`config.mk`:
```
export PLATFORM = asap7
export DESIGN_NAME = bp_update_ctrl
export DESIGN_NICKNAME = d
export VERILOG_FILES = /design/src/rtl/bp_update_ctrl_pkg.sv /design/src/rtl/bp_update_fifo.sv /design/src/rtl/bp_update_ctrl.sv
export SDC_FILE = /design/constraint.sdc
export NUM_CORES = 1
export LEC_CHECK = 0
export BUFFER_PORTS_ARGS = -buffer_cell BUFx4_ASAP7_75t_R
export CORE_MARGIN = 1.2
export CORE_UTILIZATION = 40
export CORNER = TC
export DETAILED_ROUTE_END_ITERATION = 10
export GPL_TIMING_DRIVEN = 0
export MAX_ROUTING_LAYER = M5
export PLACE_DENSITY = 0.59
export RECOVER_POWER = 100
export REMOVE_ABC_BUFFERS = 1
export SYNTH_ARGS = -nofsm -noshare
export SYNTH_HDL_FRONTEND = slang
export SYNTH_SLANG_ARGS = --single-unit
```
`constraint.sdc`:
```
# times in ps, capacitances in fF
create_clock -name clk -period 498 [get_ports clk]
set_input_delay 124.5 -clock clk [delete_from_list [all_inputs] [get_ports clk]]
set_output_delay 124.5 -clock clk [all_outputs]
set_load 2 [all_outputs]
```
`src/rtl/bp_update_ctrl_pkg.sv`:
```
// -----------------------------------------------------------------------------
// bp_update_ctrl_pkg
//   Shared definitions for the branch-predictor update controller: BTB field
//   widths, the invalid-entry marker, FSM state encodings, the packed BTB
//   update record carried through the update FIFO, and the saturating
//   2-bit counter step.
// -----------------------------------------------------------------------------
package bp_update_ctrl_pkg;

   localparam int WORD_SIZE      = 16;
   localparam int BTB_INDEX_BITS = 8;
   localparam int BTB_TAG_BITS   = 8;

   localparam logic [WORD_SIZE-1:0] BTB_INVALID = 16'hFFFF;

   typedef enum logic {
      ST_INIT = 1'b0,   // clearing every BTB entry
      ST_RUN  = 1'b1    // accepting resolved branches, draining updates
   } bp_state_e;

   // Field order fixes the 32-bit FIFO word layout: {index, tag, target}.
   typedef struct packed {
      logic [BTB_INDEX_BITS-1:0] index;
      logic [BTB_TAG_BITS-1:0]   tag;
      logic [WORD_SIZE-1:0]      target;
   } btb_entry_t;

   // One step of the global 2-bit counter: toward 11 when taken, toward 00
   // when not taken, holding at either end.
   function automatic logic [1:0] sat_step(input logic [1:0] cur, input logic up);
      logic [1:0] nxt;
      nxt = cur;
      if (up && cur != 2'b11)
         nxt = cur + 2'd1;
      else if (!up && cur != 2'b00)
         nxt = cur - 2'd1;
      return nxt;
   endfunction

endpackage

```
`src/rtl/bp_update_fifo.sv`:
```
// -----------------------------------------------------------------------------
// bp_update_fifo
//   Synchronous FIFO holding pending BTB updates between the resolve side and
//   the BTB write port. The head word is read straight from storage, so it is
//   stable for as long as the entry sits at the front.
// Ports
//   clk        in   clock
//   reset_n    in   synchronous active-low reset (empties the FIFO)
//   push       in   write push_data (ignored when full)
//   push_data  in   WIDTH-bit word to enqueue
//   pop        in   drop the head word (ignored when empty)
//   full       out  DEPTH words held
//   empty      out  no words held
//   head       out  oldest word held (meaningful when ~empty)
// -----------------------------------------------------------------------------
module bp_update_fifo #(
   parameter int WIDTH = 32,
   parameter int DEPTH = 4
) (
   input  logic             clk,
   input  logic             reset_n,
   input  logic             push,
   input  logic [WIDTH-1:0] push_data,
   input  logic             pop,
   output logic             full,
   output logic             empty,
   output logic [WIDTH-1:0] head
);

   localparam int AW = $clog2(DEPTH);

   // Pointers carry one extra wrap bit so full and empty are distinguishable.
   logic [AW:0]      r_wr_ptr;
   logic [AW:0]      r_rd_ptr;
   logic [WIDTH-1:0] r_mem [DEPTH];

   logic w_do_push;
   logic w_do_pop;

   assign empty     = (r_wr_ptr == r_rd_ptr);
   assign full      = (r_wr_ptr[AW] != r_rd_ptr[AW]) &&
                      (r_wr_ptr[AW-1:0] == r_rd_ptr[AW-1:0]);
   assign w_do_push = push & ~full;
   assign w_do_pop  = pop & ~empty;
   assign head      = r_mem[r_rd_ptr[AW-1:0]];

   // NOTE: sequential state is assigned with <= so every register samples the
   // values from before the edge, regardless of statement order.
   always_ff @(posedge clk) begin
      if (!reset_n) begin
         r_wr_ptr <= '0;
         r_rd_ptr <= '0;
      end else begin
         if (w_do_push) r_wr_ptr <= r_wr_ptr + 1'b1;
         if (w_do_pop)  r_rd_ptr <= r_rd_ptr + 1'b1;
      end
   end

   // NOTE: the storage array has no reset; emptiness is tracked by the
   // pointers alone, and leaving the array unreset lets it map onto plain RAM.
   always_ff @(posedge clk) begin
      if (w_do_push)
         r_mem[r_wr_ptr[AW-1:0]] <= push_data;
   end

endmodule

```
`src/rtl/bp_update_ctrl.sv`:
```
// -----------------------------------------------------------------------------
// bp_update_ctrl
//   Branch-predictor update sequencer. After reset it clears every BTB entry
//   (target 16'hFFFF), then accepts resolved branches: it raises a one-cycle
//   flush with the correct next PC on a misprediction, steps the global 2-bit
//   saturating counter, and queues one BTB write per resolved branch, draining
//   the queue in order to the BTB write port.
// Optional feature
//   BP_STATS_EN  when defined, adds saturating stat_branches / stat_mispred
//                counters and their output ports.
// Ports
//   clk, reset_n        clock, synchronous active-low reset
//   res_valid/ready     resolved-branch handshake (transfer = valid & ready)
//   res_pc, res_target  branch PC and its always-taken target
//   res_taken           actual outcome
//   res_pred_pc         next PC the predictor supplied
//   flush, redirect_pc  one-cycle flush and the correct next PC
//   pred_state          global counter, 00 strong NT .. 11 strong T
//   btb_wr_*            BTB write port (en/ready handshake, index/tag/target)
//   init_done           BTB clear finished
//   stat_branches       (BP_STATS_EN) resolved branches accepted
//   stat_mispred        (BP_STATS_EN) mispredictions seen
// -----------------------------------------------------------------------------
module bp_update_ctrl
   import bp_update_ctrl_pkg::*;
#(
   parameter int FIFO_DEPTH  = 4,
   parameter int BTB_ENTRIES = 256
) (
   input  logic                      clk,
   input  logic                      reset_n,
   input  logic                      res_valid,
   output logic                      res_ready,
   input  logic [WORD_SIZE-1:0]      res_pc,
   input  logic [WORD_SIZE-1:0]      res_target,
   input  logic                      res_taken,
   input  logic [WORD_SIZE-1:0]      res_pred_pc,
   output logic                      flush,
   output logic [WORD_SIZE-1:0]      redirect_pc,
   output logic [1:0]                pred_state,
   output logic                      btb_wr_en,
   input  logic                      btb_wr_ready,
   output logic [BTB_INDEX_BITS-1:0] btb_wr_index,
   output logic [BTB_TAG_BITS-1:0]   btb_wr_tag,
   output logic [WORD_SIZE-1:0]      btb_wr_target,
   output logic                      init_done
`ifdef BP_STATS_EN
   ,
   output logic [15:0]               stat_branches,
   output logic [15:0]               stat_mispred
`endif
);

   localparam logic [BTB_INDEX_BITS-1:0] LAST_INDEX = BTB_INDEX_BITS'(BTB_ENTRIES - 1);

   bp_state_e                 r_state;
   bp_state_e                 w_state_next;
   logic [BTB_INDEX_BITS-1:0] r_init_idx;
   logic                      r_init_done;
   logic                      r_flush;
   logic [WORD_SIZE-1:0]      r_redirect_pc;
   logic [1:0]                r_pred_state;

   logic                      w_xfer;
   logic [WORD_SIZE-1:0]      w_correct_pc;
   logic                      w_mispred;
   logic                      w_pop;
   logic                      w_full;
   logic                      w_empty;
   btb_entry_t                w_push_entry;
   btb_entry_t                w_head;

   assign w_xfer       = res_valid & res_ready;
   assign w_correct_pc = res_taken ? res_target : res_pc + 16'd1;
   assign w_mispred    = (res_pred_pc != w_correct_pc);
   assign w_push_entry = '{index:  res_pc[BTB_INDEX_BITS-1:0],
                           tag:    res_pc[WORD_SIZE-1:BTB_INDEX_BITS],
                           target: res_target};

   bp_update_fifo #(
      .WIDTH ($bits(btb_entry_t)),
      .DEPTH (FIFO_DEPTH)
   ) u_fifo (
      .clk       (clk),
      .reset_n   (reset_n),
      .push      (w_xfer),
      .push_data (w_push_entry),
      .pop       (w_pop),
      .full      (w_full),
      .empty     (w_empty),
      .head      (w_head)
   );

   // ---------------------------------------------------------------- FSM --
   always_ff @(posedge clk) begin
      if (!reset_n) r_state <= ST_INIT;
      else          r_state <= w_state_next;
   end

   // NOTE: every signal driven here gets a default first, so no path through
   // the case can leave one unassigned and infer a latch.
   always_comb begin
      w_state_next  = r_state;
      res_ready     = 1'b0;
      btb_wr_en     = 1'b0;
      btb_wr_index  = w_head.index;
      btb_wr_tag    = w_head.tag;
      btb_wr_target = w_head.target;
      w_pop         = 1'b0;
      case (r_state)
         ST_INIT: begin
            btb_wr_en     = 1'b1;
            btb_wr_index  = r_init_idx;
            btb_wr_tag    = '0;
            btb_wr_target = BTB_INVALID;
            if (btb_wr_ready && r_init_idx == LAST_INDEX)
               w_state_next = ST_RUN;
         end
         ST_RUN: begin
            // No bypass: a full queue refuses even when it pops this cycle.
            res_ready = ~w_full;
            btb_wr_en = ~w_empty;
            w_pop     = ~w_empty & btb_wr_ready;
         end
         default: w_state_next = ST_INIT;
      endcase
   end

   // ------------------------------------------------------ datapath regs --
   always_ff @(posedge clk) begin
      if (!reset_n) begin
         r_init_idx    <= '0;
         r_init_done   <= 1'b0;
         r_flush       <= 1'b0;
         r_redirect_pc <= '0;
         r_pred_state  <= 2'b11;
      end else begin
         if (r_state == ST_INIT && btb_wr_ready) begin
            r_init_idx <= r_init_idx + 1'b1;
            if (r_init_idx == LAST_INDEX)
               r_init_done <= 1'b1;
         end
         // Flush is a pulse tied to a single transfer; queued updates are
         // untouched because they belong to older, already resolved branches.
         r_flush <= w_xfer & w_mispred;
         if (w_xfer && w_mispred)
            r_redirect_pc <= w_correct_pc;
         if (w_xfer)
            r_pred_state <= sat_step(r_pred_state, res_taken);
      end
   end

   assign flush       = r_flush;
   assign redirect_pc = r_redirect_pc;
   assign pred_state  = r_pred_state;
   assign init_done   = r_init_done;

`ifdef BP_STATS_EN
   logic [15:0] r_stat_branches;
   logic [15:0] r_stat_mispred;

   always_ff @(posedge clk) begin
      if (!reset_n) begin
         r_stat_branches <= '0;
         r_stat_mispred  <= '0;
      end else begin
         if (w_xfer && r_stat_branches != 16'hFFFF)
            r_stat_branches <= r_stat_branches + 16'd1;
         if (w_xfer && w_mispred && r_stat_mispred != 16'hFFFF)
            r_stat_mispred <= r_stat_mispred + 16'd1;
      end
   end

   assign stat_branches = r_stat_branches;
   assign stat_mispred  = r_stat_mispred;
`endif

endmodule

```
# Yosys cells after proc, flatten, opt, wreduce, memory -nomap -nowiden
# Memory sizes are Yosys's and may differ from the RTL's. A register that Yosys moved wholly into a read port is not among the register bits.
# Cells that the tools add are included.
totals:
  in_bits: 53
  ramBits: 128
  reg_bits: 35
  mem_count: 1
memory_table:
  columns: ["name", "depth", "width", "read_ports", "rd_ports_with_merged_regs", "write_ports", "line_no", "source"]
  rows:
  - ["u_fifo.r_mem", 4, 32, 1, 1, 1, "bp_update_fifo.sv:35", "logic [WIDTH-1:0] r_mem [DEPTH];"]
classes:
  bitwise_logic: 8
  eq_ne: 6
  n_reduce_logical: 11
  n_addsub: 6
  n_mux: 15
op_table:
  columns: ["cell", "n"]
  rows:
  - ["2-to-1 mux 16 bit", 2]
  - ["adder 16 x 1 -> 16 bit, second input constant", 1]
  - ["2-to-1 mux 8 bit", 2]
  - ["!= test 16 bit", 1]
  - ["adder 8 x 1 -> 8 bit, second input constant", 1]
  - ["equality test 8 bit, second input constant", 1]
  - ["2-to-1 mux 2 bit", 4]
  - ["adder 3 x 1 -> 3 bit, second input constant", 2]
  - ["logical AND 1 bit", 6]
  - ["2-to-1 mux 1 bit", 6]
  - ["AND 1 bit", 5]
  - ["AND reduction 2 bit", 2]
  - ["nonzero test 2 bit", 2]
  - ["equality test 3 bit", 1]
  - ["NOT 1 bit", 3]
  - ["adder 2 x 1 -> 2 bit, second input constant", 1]
  - ["equality test 2 bit", 1]
  - ["!= test 2 bit, second input constant", 1]
  - ["case mux 1 bit (2 select lines)", 1]
  - ["subtractor 2 x 1 -> 2 bit, second input constant", 1]
  - ["zero test 1 bit", 1]
  - ["!= test 1 bit", 1]

# Longest topological paths before layout
# Gate-level depths: netlist of the first run.
depth:
  depth_word: 8
  ltp_mapped: 12

# Hierarchy
# From an unflattened synthesis of the first run, not the netlist that was laid out.
hier_totals:
  hier_cells: 1152
  hier_area_um2: 138.612
by_module_without_submodules:
  columns: ["mod", "area_per_inst_um2", "cells_per_inst", "n_inst"]
  rows:
  - ["bp_update_fifo", 94.449, 754, 1]
  - ["bp_update_ctrl", 44.163, 398, 1]

# Least setup slack after synthesis of the first run
# Ideal clock, no wire load.
synth_path:
  kind: "input to register"
  start: "input res_pc[2]"
  end: "register r_redirect_pc[0] (netlist: redirect_pc[0])"
  n_path_buf: 2
  cell_stages: 10
  t_arrival_ps: 455.6
  required_ps: 477.9
  setup_ps: 20.1
  slack_ps: 22.3
  path_cell_list: "BUFx4f AND3x1 AND5x1 XNOR2x2 AO221x1 OR5x1 OR4x1 BUFx6f NAND2x2 OA211x2"
synth_between:
  elab_chain_len: 4
synth_lines:
  columns: ["item", "line_no", "source"]
  rows:
  - ["from (decl)", "bp_update_ctrl.sv:34", "input logic [WORD_SIZE-1:0] res_pc,"]
  - ["adder 16 x 1 -> 16 bit", "bp_update_ctrl.sv:74", "assign w_correct_pc = res_taken ? res_target : res_pc + 16'd1;"]
  - ["2-to-1 mux 16 bit", "bp_update_ctrl.sv:74", null]
  - ["!= test 16 bit", "bp_update_ctrl.sv:75", "assign w_mispred = (res_pred_pc != w_correct_pc);"]
  - ["logical AND 1 bit", "bp_update_ctrl.sv:146", "if (w_xfer && w_mispred)"]
  - ["to (signal assigned)", "bp_update_ctrl.sv:147", "r_redirect_pc <= w_correct_pc;"]
  - ["to (decl)", "bp_update_ctrl.sv:61", "logic [WORD_SIZE-1:0] r_redirect_pc;"]
# Every way passes these cells.
# A chain may end at the register's enable or synchronous reset.

# Worst setup path after layout of the first run
layout_path:
  start: "input res_taken"
  end: "register r_redirect_pc[14] (netlist: redirect_pc[14])"
layout_between:
  elab_chain_len: 3
layout_lines:
  columns: ["item", "line_no", "source"]
  rows:
  - ["from (decl)", "bp_update_ctrl.sv:36", "input logic res_taken,"]
  - ["2-to-1 mux 16 bit *", "bp_update_ctrl.sv:74", null]
  - ["!= test 16 bit", "bp_update_ctrl.sv:75", null]
  - ["logical AND 1 bit", "bp_update_ctrl.sv:146", null]
# Mark *: on every way between the ends. The rest lies on a longest branch, timed or not.

==> results of run 1 <==
sequential cells by signal (all words and copies together), names as in the netlist, named ones only:
name             flops
r_init_idx           8
u_fifo.r_rd_ptr      3
flush                1
u_fifo.r_wr_ptr      3
u_fifo.r_mem       128
redirect_pc         16
r_state              1
pred_state           2
init_done            1
worst max-delay path by stage:
stage	end	start	depth (start not counted)
finish	redirect_pc[14]$_SDFFE_PN0P_	res_taken	9
global route	u_fifo.r_mem[2][0]$_DFFE_PP_	u_fifo.r_rd_ptr[1]$_SDFFE_PN0P_	10
CTS	redirect_pc[14]$_SDFFE_PN0P_	res_taken	9
detailed placement	redirect_pc[14]$_SDFFE_PN0P_	res_taken	9
global placement	btb_wr_index[5]	flip-flop	5
floorplan	btb_wr_index[0]	flip-flop	4
layout make-up:
cell class / instances / area [sq um]
clock buffer: 19 / 4.01
clock inverter: 13 / 2.19
fill: 1679 / 172
inverter: 120 / 5.61
multi-input combinational: 706 / 70.6
sequential: 165 / 48.2
tap: 132 / 3.85
timing repair buffer: 135 / 14.7
metrics by stage:
step	worst slack, ps	TNS (ps)
global route	3.20	0
finish	6.75	0
global placement	-303	-35396
detailed placement	-157	-5362
floorplan	-146	-12570
CTS	0.613	0
critical path: cells and delay by family:
kind | cells | cell delay (ps)
and+or+nand+nor | 3 | 157
AOI/OAI and AO/OA | 4 | 148
buffers and inverters | 2 | 86
report_power, final:
| part | leakage (nW) | internal, mW | total [mW] | switching [mW] |
|---|---|---|---|---|
| clock network | 7.71 | 0.185 | 0.358 | 0.173 |
| logic | 104 | 0.0577 | 0.103 | 0.0455 |
| registers | 36.0 | 0.409 | 0.419 | 0.0103 |
| total | 148 | 0.651 | 0.880 | 0.229 |
repair_timing:
action                                  CTS  global route
gates cloned                              0             0
gates resized for setup                  13             4
endpoints found under the setup margin   98             8
setup buffers                             5             3
cell usage in the layout, fill, tap and decap left out, types with 2 or more instances in the layout:
cell type / n
AOI21x1: 23
BUFx10: 22
OA21x2: 35
BUFx24: 2
INVx1: 116
OA211x2: 70
XNOR2x2: 17
DFFHQNx1: 162
AND4x1: 9
XOR2x2: 12
AND2x2: 26
AO21x1: 154
OAI21x1: 10
CKINVDCx6p67: 2
BUFx3: 4
NOR2x1: 138
AOI221x1: 3
AO31x2: 4
NAND2x1: 77
OR4x1: 8
CKINVDCx5p33: 2
AND5x1: 7
AND3x1: 35
BUFx2: 14
AO221x1: 4
OR3x1: 41
OR5x1: 6
BUFx4: 106
BUFx6f: 2
INVx3: 5
OR2x2: 7
NOR3x1: 4
OAI22x1: 5
DFFHQNx3: 3
INVx6: 3
INVx5: 2
NAND3x1: 3
AND4x2: 2
logic make-up after synthesis:
family / after synthesis / share of synthesized area
compound gates: 310 / 0.246
xor+xnor: 29 / 0.0356
buf+inv: 208 / 0.0924
flops: 165 / 0.368
simple gates: 367 / 0.258
metal layers:
metal  GRT usage  vias to the layer above  routed length, microns
M4        0.0246                       62                     209
M3         0.162                      362                    1320
M7             -                        -                       0
M5        0.0228                        0                      90
M2         0.198                     5020                    1270
M1             -                     3741                       -
M6             -                        0                       0
==> out/metrics.cfg, run 1 <==
[final_layout]
design_area_sq_um = 149
antenna_cells = 0
fin_nets = 1198
areaGrowthSynthToFinish_pct = 14.0
fin_cells = 1290
fin_util = 0.464
drive_above_1_share = 0.304

[die]
dieArea_sq_um = 420
start_util = 0.407
core_area_sq_um = 321
ios = 107
num_rows = 66
dieHeight_microns = 20.5
fp.dieW_microns = 20.5

[timing]
hold_slack_ps = 53.1
finalCritPeriodShare = 0.986
final.min_clock_period_ps = 491
max_freq_mhz = 2040
finalSetupViolCount = 0
skew_ps = 6.31
worst_pin_slew_ps = 141
rsz0062_at_grt = no
max_slew_margin = 0.559
final_hold_viol_count = 0
finalMaxSlewViolations = 0

[worst_setup_path]
reg2reg_from = u_fifo.r_rd_ptr[1]$_SDFFE_PN0P_
crit_arrival_ps = 555
worstRegToRegCells = 10
critPathRequiredTime_ps = 562
slowest_delay_ps = 67
cp_slowest_cell = OR4x2
worstSetupStartpointType = primary input
endpoint_kind = flip-flop
crit_type = primary input to flip-flop
regToRegSetupSlack_ps = 19
crit_top_cell = OR5x1
r2r_end = u_fifo.r_mem[2][0]$_DFFE_PP_
worstPathCellList = BUFx5 -> CKINVDCx8 -> OA211x2 -> AO21x1 -> OR5x1 -> OR5x1 -> OR4x2 -> AO21x2 -> OAI22x1
critPathMaxFanout = 54

[run_status]
outcome = finished clean

[yosys]
synth-async-reset-ratio = 0
yosysWarningCount = 1
synth_top_area_cell = DFFHQNx1
synthTopCellsByArea = DFFHQNx1 (37%), AO21x1 (10%), NOR2x1 (9.2%)
syn_area_sq_um = 131
synth_cell_type_count = 35
synth_top_area_share = 0.368
yosysMostFrequentCell = DFFHQNx1
ys_seq_elements = 165
synthCells = 1079
ys_seq_area_frac = 0.368
ys.flop_type = DFFHQNx1
ys_top_cells_by_count = DFFHQNx1 (165), AO21x1 (155), NOR2x1 (138)
syn_avg_cell_area_sq_um = 0.121

[pwr]
leakagePower_nw = 148
p_per_area_nw_per_um2 = 5900
ir_drop_v = 0.00200
power_uw = 880

[clock_tree]
cts_tree = built
path_clk_slew_ps = 18
clock_latency_ps = 87
ctsRootBufferMaster = BUFx4
htree_levels = 4
ctsLongestPathBuffers = 2
cts_num_sinks = 165
cts_buffers = 17
cts_hold_buf = 0

[global_routing]
grtUsageTotal = 0.109
overflow = 0
grt_pass1_vias = 8275
grt_max_degree = 55
grt_pass1_wl_mm = 4.35

[placement]
gp_congestion = 0.579
place_area_sq_um = 143
dp.final_hpwl_mm = 1.99
placed_cells_incl_taps = 1250
port_buffers = 106

[route]
dr.pass1.iters = 4
first_iter_violations = 241
vias = 9185
ant_nets = 0
totalWireLength_mm = 2.89
routed_via_density = 7.12
wl_per_cell_microns = 2.24
drc_errors = 0

[job]
maxCapViolCount = 0

[min_path]
hold_class = flip-flop to flip-flop
worstHoldPathCells = 1
worst_hold_startpoint = redirect_pc[13]$_SDFFE_PN0P_
hold_end = redirect_pc[13]$_SDFFE_PN0P_

No activity file was read; power rests on OpenSTA's default activity.
==> run 2, diff against run 1 <==
SYNTH_HIERARCHICAL = 1   (was default)
SYNTH_MINIMUM_KEEP_SIZE = 0   (was default)
clock period = 455 ps   (was 498 ps; I/O delays follow)
==> run 2 against run 1 <==
Net effect: the run now ends with setup timing unresolved; highest routed layer unchanged; clock power increased by 18%; synthesized cell count rose by 6.8%; die area grew 5.3%; critical path type unchanged.
==> out/metrics.cfg, run 2 <==
[final_layout]
final_cell_mix = DFFHQNx1 (160), INVx1 (149), NAND2x1 (119)
areaGrowthSynthToFinish_pct = 17.4
design_area_sq_um = 163  ; +9.1%
drive_above_1_share = 0.390  ; +0.0863
antenna_cells = 0  ; unchanged
fin_nets = 1294  ; +8.0%
largest_register_ffs = 128  ; unchanged
final_common_cell = DFFHQNx1
num-fill-cells = 1809  ; +7.7%

[timing]
max_slew_margin = 0.525  ; -0.0345
fin_ws_ps = -22.2  ; -29.0 ps
rsz0062_at_grt = yes
finalMaxSlewViolations = 0  ; unchanged
finalCritPeriodShare = 1.05
skew_ps = 6.32  ; +0.0115 ps
worst_pin_slew_ps = 152  ; +11.0 ps
final_hold_viol_count = 0  ; unchanged
finalSetupViolCount = 52  ; +52
final.min_clock_period_ps = 477
max_freq_mhz = 2100

[die]
dieArea_sq_um = 442  ; +5.3%
ios = 107  ; unchanged
fp.dieW_microns = 21.0  ; +2.6%
dieHeight_microns = 21.0  ; +2.6%
num_rows = 68  ; +3.0%
start_util = 0.408  ; +0.000601
core_area_sq_um = 340  ; +5.8%

[worst_setup_path]
startpoint = res_taken
crit_type = primary input to flip-flop
critPathTopFamily = simple AND/OR/NAND/NOR gates
cp_slowest_cell = OA211x2
worstSetupStartpointType = primary input
critPathMaxFanout = 56  ; +3.7%
worstPathCellList = BUFx5 -> INVx4 -> OA211x2 -> OAI21x1 -> AND5x1 -> AND5x1 -> AND4x2 -> BUFx3 -> OR3x1 -> OA211x2
worstRegToRegCells = 10  ; unchanged
endpoint_kind = flip-flop
critPathRequiredTime_ps = 524  ; -38 ps
slowest_delay_ps = 69  ; +2 ps
reg2reg_from = u_fifo/r_rd_ptr[0]$_SDFFE_PN0P_
critPathBufInv = 3  ; +1
cp.depth = 10  ; +1
crit_arrival_ps = 546  ; -9 ps

[yosys]
synth_top_area_share = 0.347  ; -0.0207
synth-async-reset-ratio = 0  ; unchanged
syn_avg_cell_area_sq_um = 0.120  ; -0.75%
ys_seq_elements = 165  ; unchanged
yosysMostFrequentCell = DFFHQNx1
synthTopCellsByArea = DFFHQNx1 (35%), NAND2x1 (7.7%), AND4x1 (7.5%)
synth_top_area_cell = DFFHQNx1
ys_seq_area_frac = 0.347  ; -0.0207
syn_area_sq_um = 139  ; +6.0%
ys.flop_type = DFFHQNx1
ys_top_cells_by_count = DFFHQNx1 (165), INVx1 (154), NAND2x1 (122)
synthCells = 1152  ; +6.8%
synth_cell_type_count = 47  ; +34%
yosysWarningCount = 33  ; +32

[route]
drc_errors = 0  ; unchanged
routed_via_density = 7.75  ; +8.8%
totalWireLength_mm = 3.75  ; +30%
dr.pass1.iters = 4  ; unchanged
vias = 10760  ; +17%
wl_per_cell_microns = 2.70  ; +21%
first_iter_violations = 222  ; -7.9%
ant_nets = 0  ; unchanged

[global_routing]
grt_pass1_wl_mm = 5.40  ; +24%
grtUsageTotal = 0.129  ; +0.0206
overflow = 0  ; unchanged
grt_max_degree = 57  ; +3.6%
grt_pass1_vias = 9441  ; +14%

[clock_tree]
cts_hold_buf = 0  ; unchanged
clock_latency_ps = 87  ; about the same
cts_buffers = 17  ; unchanged
htree_levels = 4  ; unchanged
path_clk_slew_ps = 20  ; +2 ps
cts_num_sinks = 165  ; unchanged
ctsLongestPathBuffers = 2  ; unchanged
cts_tree = built
ctsRootBufferMaster = BUFx4

[min_path]
worstHoldPathCells = 2  ; +1
hold_class = primary input to flip-flop
worst_hold_startpoint = res_target[5]

[placement]
place_area_sq_um = 149  ; +3.9%
dp.final_hpwl_mm = 2.08  ; +4.6%
gp_congestion = 0.595  ; +2.7%
pre_cts_ws_ps = -282  ; -125 ps
port_buffers = 106  ; unchanged

[pwr]
leakagePower_nw = 189  ; +27%
ir_drop_v = 0.00269  ; +35%
power_uw = 987  ; +12%
p_per_area_nw_per_um2 = 6070  ; +2.8%

[job]
maxCapViolCount = 0  ; unchanged

[run_status]
outcome = finished, violations left
violations = setup timing

==> run 2: cells by family (layout without fill, tap and decap cells) <==
| logic type | after synthesis | after routing | synth area share |
|---|---|---|---|
| compound gates | 325 | 328 | 0.244 |
| flops | 165 | 165 | 0.347 |
| buf+inv | 251 | 348 | 0.113 |
| xor+xnor | 27 | 27 | 0.0315 |
| simple gates | 384 | 385 | 0.264 |
==> run 2: cell type report <==
type	count	area (sq um)	share of cell area
Clock buffer	24	5.15	0.0316
Inverter	155	6.95	0.0427
Clock inverter	7	0.642	0.00394
Multi-Input combinational cell	740	75.8	0.466
Tap cell	136	3.97	0.0244
Sequential cell	165	48.2	0.296
Timing Repair Buffer	162	22.0	0.135
==> run 2: layer usage <==
| metal | vias up | wire length [microns] | GRT usage |
|---|---|---|---|
| M6 | 0 | 0 | - |
| M4 | 74 | 299 | 0.0249 |
| M5 | 0 | 91 | 0.0209 |
| M1 | 4149 | - | - |
| M7 | - | 0 | - |
| M2 | 5983 | 1540 | 0.237 |
| M3 | 554 | 1820 | 0.199 |
==> run 2: final timing paths <==
path | end | slack (ps)
worst min register to register | u_fifo/r_mem[2][12]$_DFFE_PP_ | 65
worst max-delay path | redirect_pc[0]$_SDFFE_PN0P_ | -22
worst max register to register | u_fifo/r_mem[1][23]$_DFFE_PP_ | -5
worst min-delay path | u_fifo/r_mem[0][5]$_DFFE_PP_ | 59
==> run 2: power by group <==
group / leakage [nW] / switching [mW] / internal, mW / total, mW
sequential: 36.6 / 0.00939 / 0.446 / 0.456
clock: 8.53 / 0.177 / 0.245 / 0.422
combinational: 144 / 0.0471 / 0.0625 / 0.110
==> run 2: stage by stage <==
step / setup TNS [ps] / hold slack [ps] / cells / util
floorplan: -28061 / 63.6 / 1056 / -
finish: -437 / 58.6 / 1389 / 0.479
CTS: -222 / 58.2 / 1373 / 0.472
global route: -1216 / 53.5 / 1389 / 0.479
detailed placement: -25726 / 64.8 / 1310 / 0.437
global placement: -55787 / 64.8 / 1298 / 0.425
==> run 2: timing repair <==
action                                 4_1_cts  5_1_grt
cloned                                      10        7
setup endpoints to repair                  187      120
gates resized for setup                     35       51
setup buffers                               22       11
pin swaps                                    3        6
endpoints found under the hold margin        0        0
==> run 3, diff against run 2 <==
SKIP_CTS_REPAIR_TIMING = 1   (was default)
clock period = 620 ps   (was 455 ps; I/O delays follow)
==> run 3 against run 2 <==
Net effect: the flow now finishes without violations; worst hold slack gained 6.6 ps; cell count decreased by 3.2%; combinational power fell by 28%; clock skew down 0.38 ps; critical path depth is 1 lower; register-to-register slack improved by 18 ps; die area stayed put; total power shrank 27%; design area decreased by 5.0%; sequential share of layout area rose by 1.5 points; clock-buffer cell count did not move; largest cell class unchanged.
==> out/metrics.cfg, run 3 (synthesized netlist as in run 2, its figures left out) <==
[run_status]
outcome = finished clean

[pwr]
pwr-share-seq = 0.463  ; about the same
p_switching_uw = 169  ; -27%
leakagePower_nw = 166  ; -12%
power_uw = 722  ; -27%
swShare = 0.235  ; -0.00187
ir_drop_v = 0.00198  ; -27%
p_per_area_nw_per_um2 = 4670  ; -23%
pwr-share-clk = 0.427  ; about the same
power.internal_uw = 553  ; -27%
combPwrFrac = 0.110  ; about the same

[clock_tree]
clock_latency_ps = 86  ; about the same
cts_num_sinks = 165  ; unchanged
cts_tree = built
cts_buffers = 17  ; unchanged
path_clk_slew_ps = 18  ; -2 ps
ctsLongestPathBuffers = 2  ; unchanged
ctsRootBufferMaster = BUFx4
htree_levels = 4  ; unchanged

[die]
start_util = 0.408  ; unchanged
ios = 107  ; unchanged
fp.dieW_microns = 21.0  ; unchanged
num_rows = 68  ; unchanged
dieHeight_microns = 21.0  ; unchanged
dieArea_sq_um = 442  ; unchanged
core_area_sq_um = 340  ; unchanged

[worst_setup_path]
worstSetupStartpointType = primary input
endpoint_kind = flip-flop
crit_type = primary input to flip-flop
critPathRequiredTime_ps = 693  ; +169 ps
regToRegSetupSlack_ps = 13  ; +18 ps
critPathMaxFanout = 56  ; unchanged
crit_arrival_ps = 684  ; +138 ps

[final_layout]
fin_nets = 1250  ; -3.4%
largest_register_ffs = 128  ; unchanged
drive_above_1_share = 0.363  ; -0.0272
final_common_cell = DFFHQNx1
areaGrowthSynthToFinish_pct = 11.5
final_cell_mix = DFFHQNx1 (160), INVx1 (151), NAND2x1 (122)
num-fill-cells = 1812  ; +0.17%
antenna_cells = 0  ; unchanged
design_area_sq_um = 155  ; -5.0%

[timing]
final.min_clock_period_ps = 611
final_hold_viol_count = 0  ; unchanged
max_freq_mhz = 1640
finalSetupViolCount = 0  ; -100%
finalCritPeriodShare = 0.985
skew_ps = 5.94  ; -0.379 ps
finalMaxSlewViolations = 0  ; unchanged
max_slew_margin = 0.197  ; -0.328
rsz0062_at_grt = no
finalSetupTns_ps = 0  ; +437 ps
fin_ws_ps = 9.28  ; +31.5 ps
worst_pin_slew_ps = 257  ; +105 ps

[global_routing]
overflow = 0  ; unchanged
grt_max_degree = 65  ; +14%
grtUsageTotal = 0.117  ; -0.0120
grt_pass1_wl_mm = 5.00  ; -7.5%
grt_pass1_vias = 9257  ; -1.9%

[placement]
place_area_sq_um = 149  ; unchanged
port_buffers = 106  ; unchanged
gp_congestion = 0.595  ; unchanged
dp.final_hpwl_mm = 2.08  ; unchanged
pre_cts_ws_ps = -158  ; +124 ps

[route]
routed-wl-m3_mm = 1.62  ; -11%
wl_m2_mm = 1.40  ; -9.5%
wl_per_cell_microns = 2.48  ; -8.2%
top_layer = M5
ant_nets = 0  ; unchanged
first_iter_violations = 166  ; -25%
routed_via_density = 7.60  ; -1.9%
vias = 10221  ; -5.0%
dr.pass1.iters = 4  ; unchanged
drc_errors = 0  ; unchanged
wl_m4_microns = 234  ; -22%
totalWireLength_mm = 3.33  ; -11%

[job]
maxCapViolCount = 0  ; unchanged

[min_path]
hold_class = flip-flop to flip-flop

run 3: stage by stage:
stage	std cells	util	hold WS, ps
2_1_floorplan	1056	-	63.6
3_3_place_gp	1298	0.425	64.8
3_5_place_dp	1310	0.437	64.8
4_1_cts	1341	0.454	65.3
5_1_grt	1345	0.455	66.4
6_report	1345	0.455	65.2
run 3: routing by layer:
layer  vias up  global-route usage
M3         420               0.181
M4          72              0.0237
M2        5681               0.212
M5           0              0.0206
M6           0                   -
M1        4048                   -
M7           -                   -
run 3: worst paths after layout:
kind,from,end,cells after the start
min,u_fifo/r_mem[2][14]$_DFFE_PP_,u_fifo/r_mem[2][14]$_DFFE_PP_,2
min reg2reg,u_fifo/r_mem[2][14]$_DFFE_PP_,u_fifo/r_mem[2][14]$_DFFE_PP_,2
max reg2reg,u_fifo/r_wr_ptr[1]$_SDFFE_PN0P_,u_fifo/r_mem[0][22]$_DFFE_PP_,10
max,res_taken,redirect_pc[14]$_SDFFE_PN0P_,9
run 3: power groups by stage:
stage	clock, mW	combinational, mW	sequential [mW]
3_3_place_gp	0	0.0791	0.346
3_5_place_dp	0	0.0794	0.345
4_1_cts	0.311	0.0797	0.335
6_report	0.308	0.0797	0.334
5_1_grt	0.320	0.0834	0.334
2_1_floorplan	0	0.0546	0.345
run 3: area by class of cell:
cell class	count	area, sq um	area share
multi-input cells	736	74.8	0.484
flip-flops and latches	165	48.2	0.312
repair buffers	122	15.0	0.0972
inverters	155	6.85	0.0443
clock buffers	24	5.15	0.0333
well taps	136	3.97	0.0256
clock inverters	7	0.642	0.00415
run 3: critical path, stage by stage:
cell and delay (ps):
BUFx4 59, INVx3 72, OA211x2 70, OAI21x1 9
AND5x1 38, AND5x1 44, AND4x1 95, NOR2x2 65
OA211x2 52
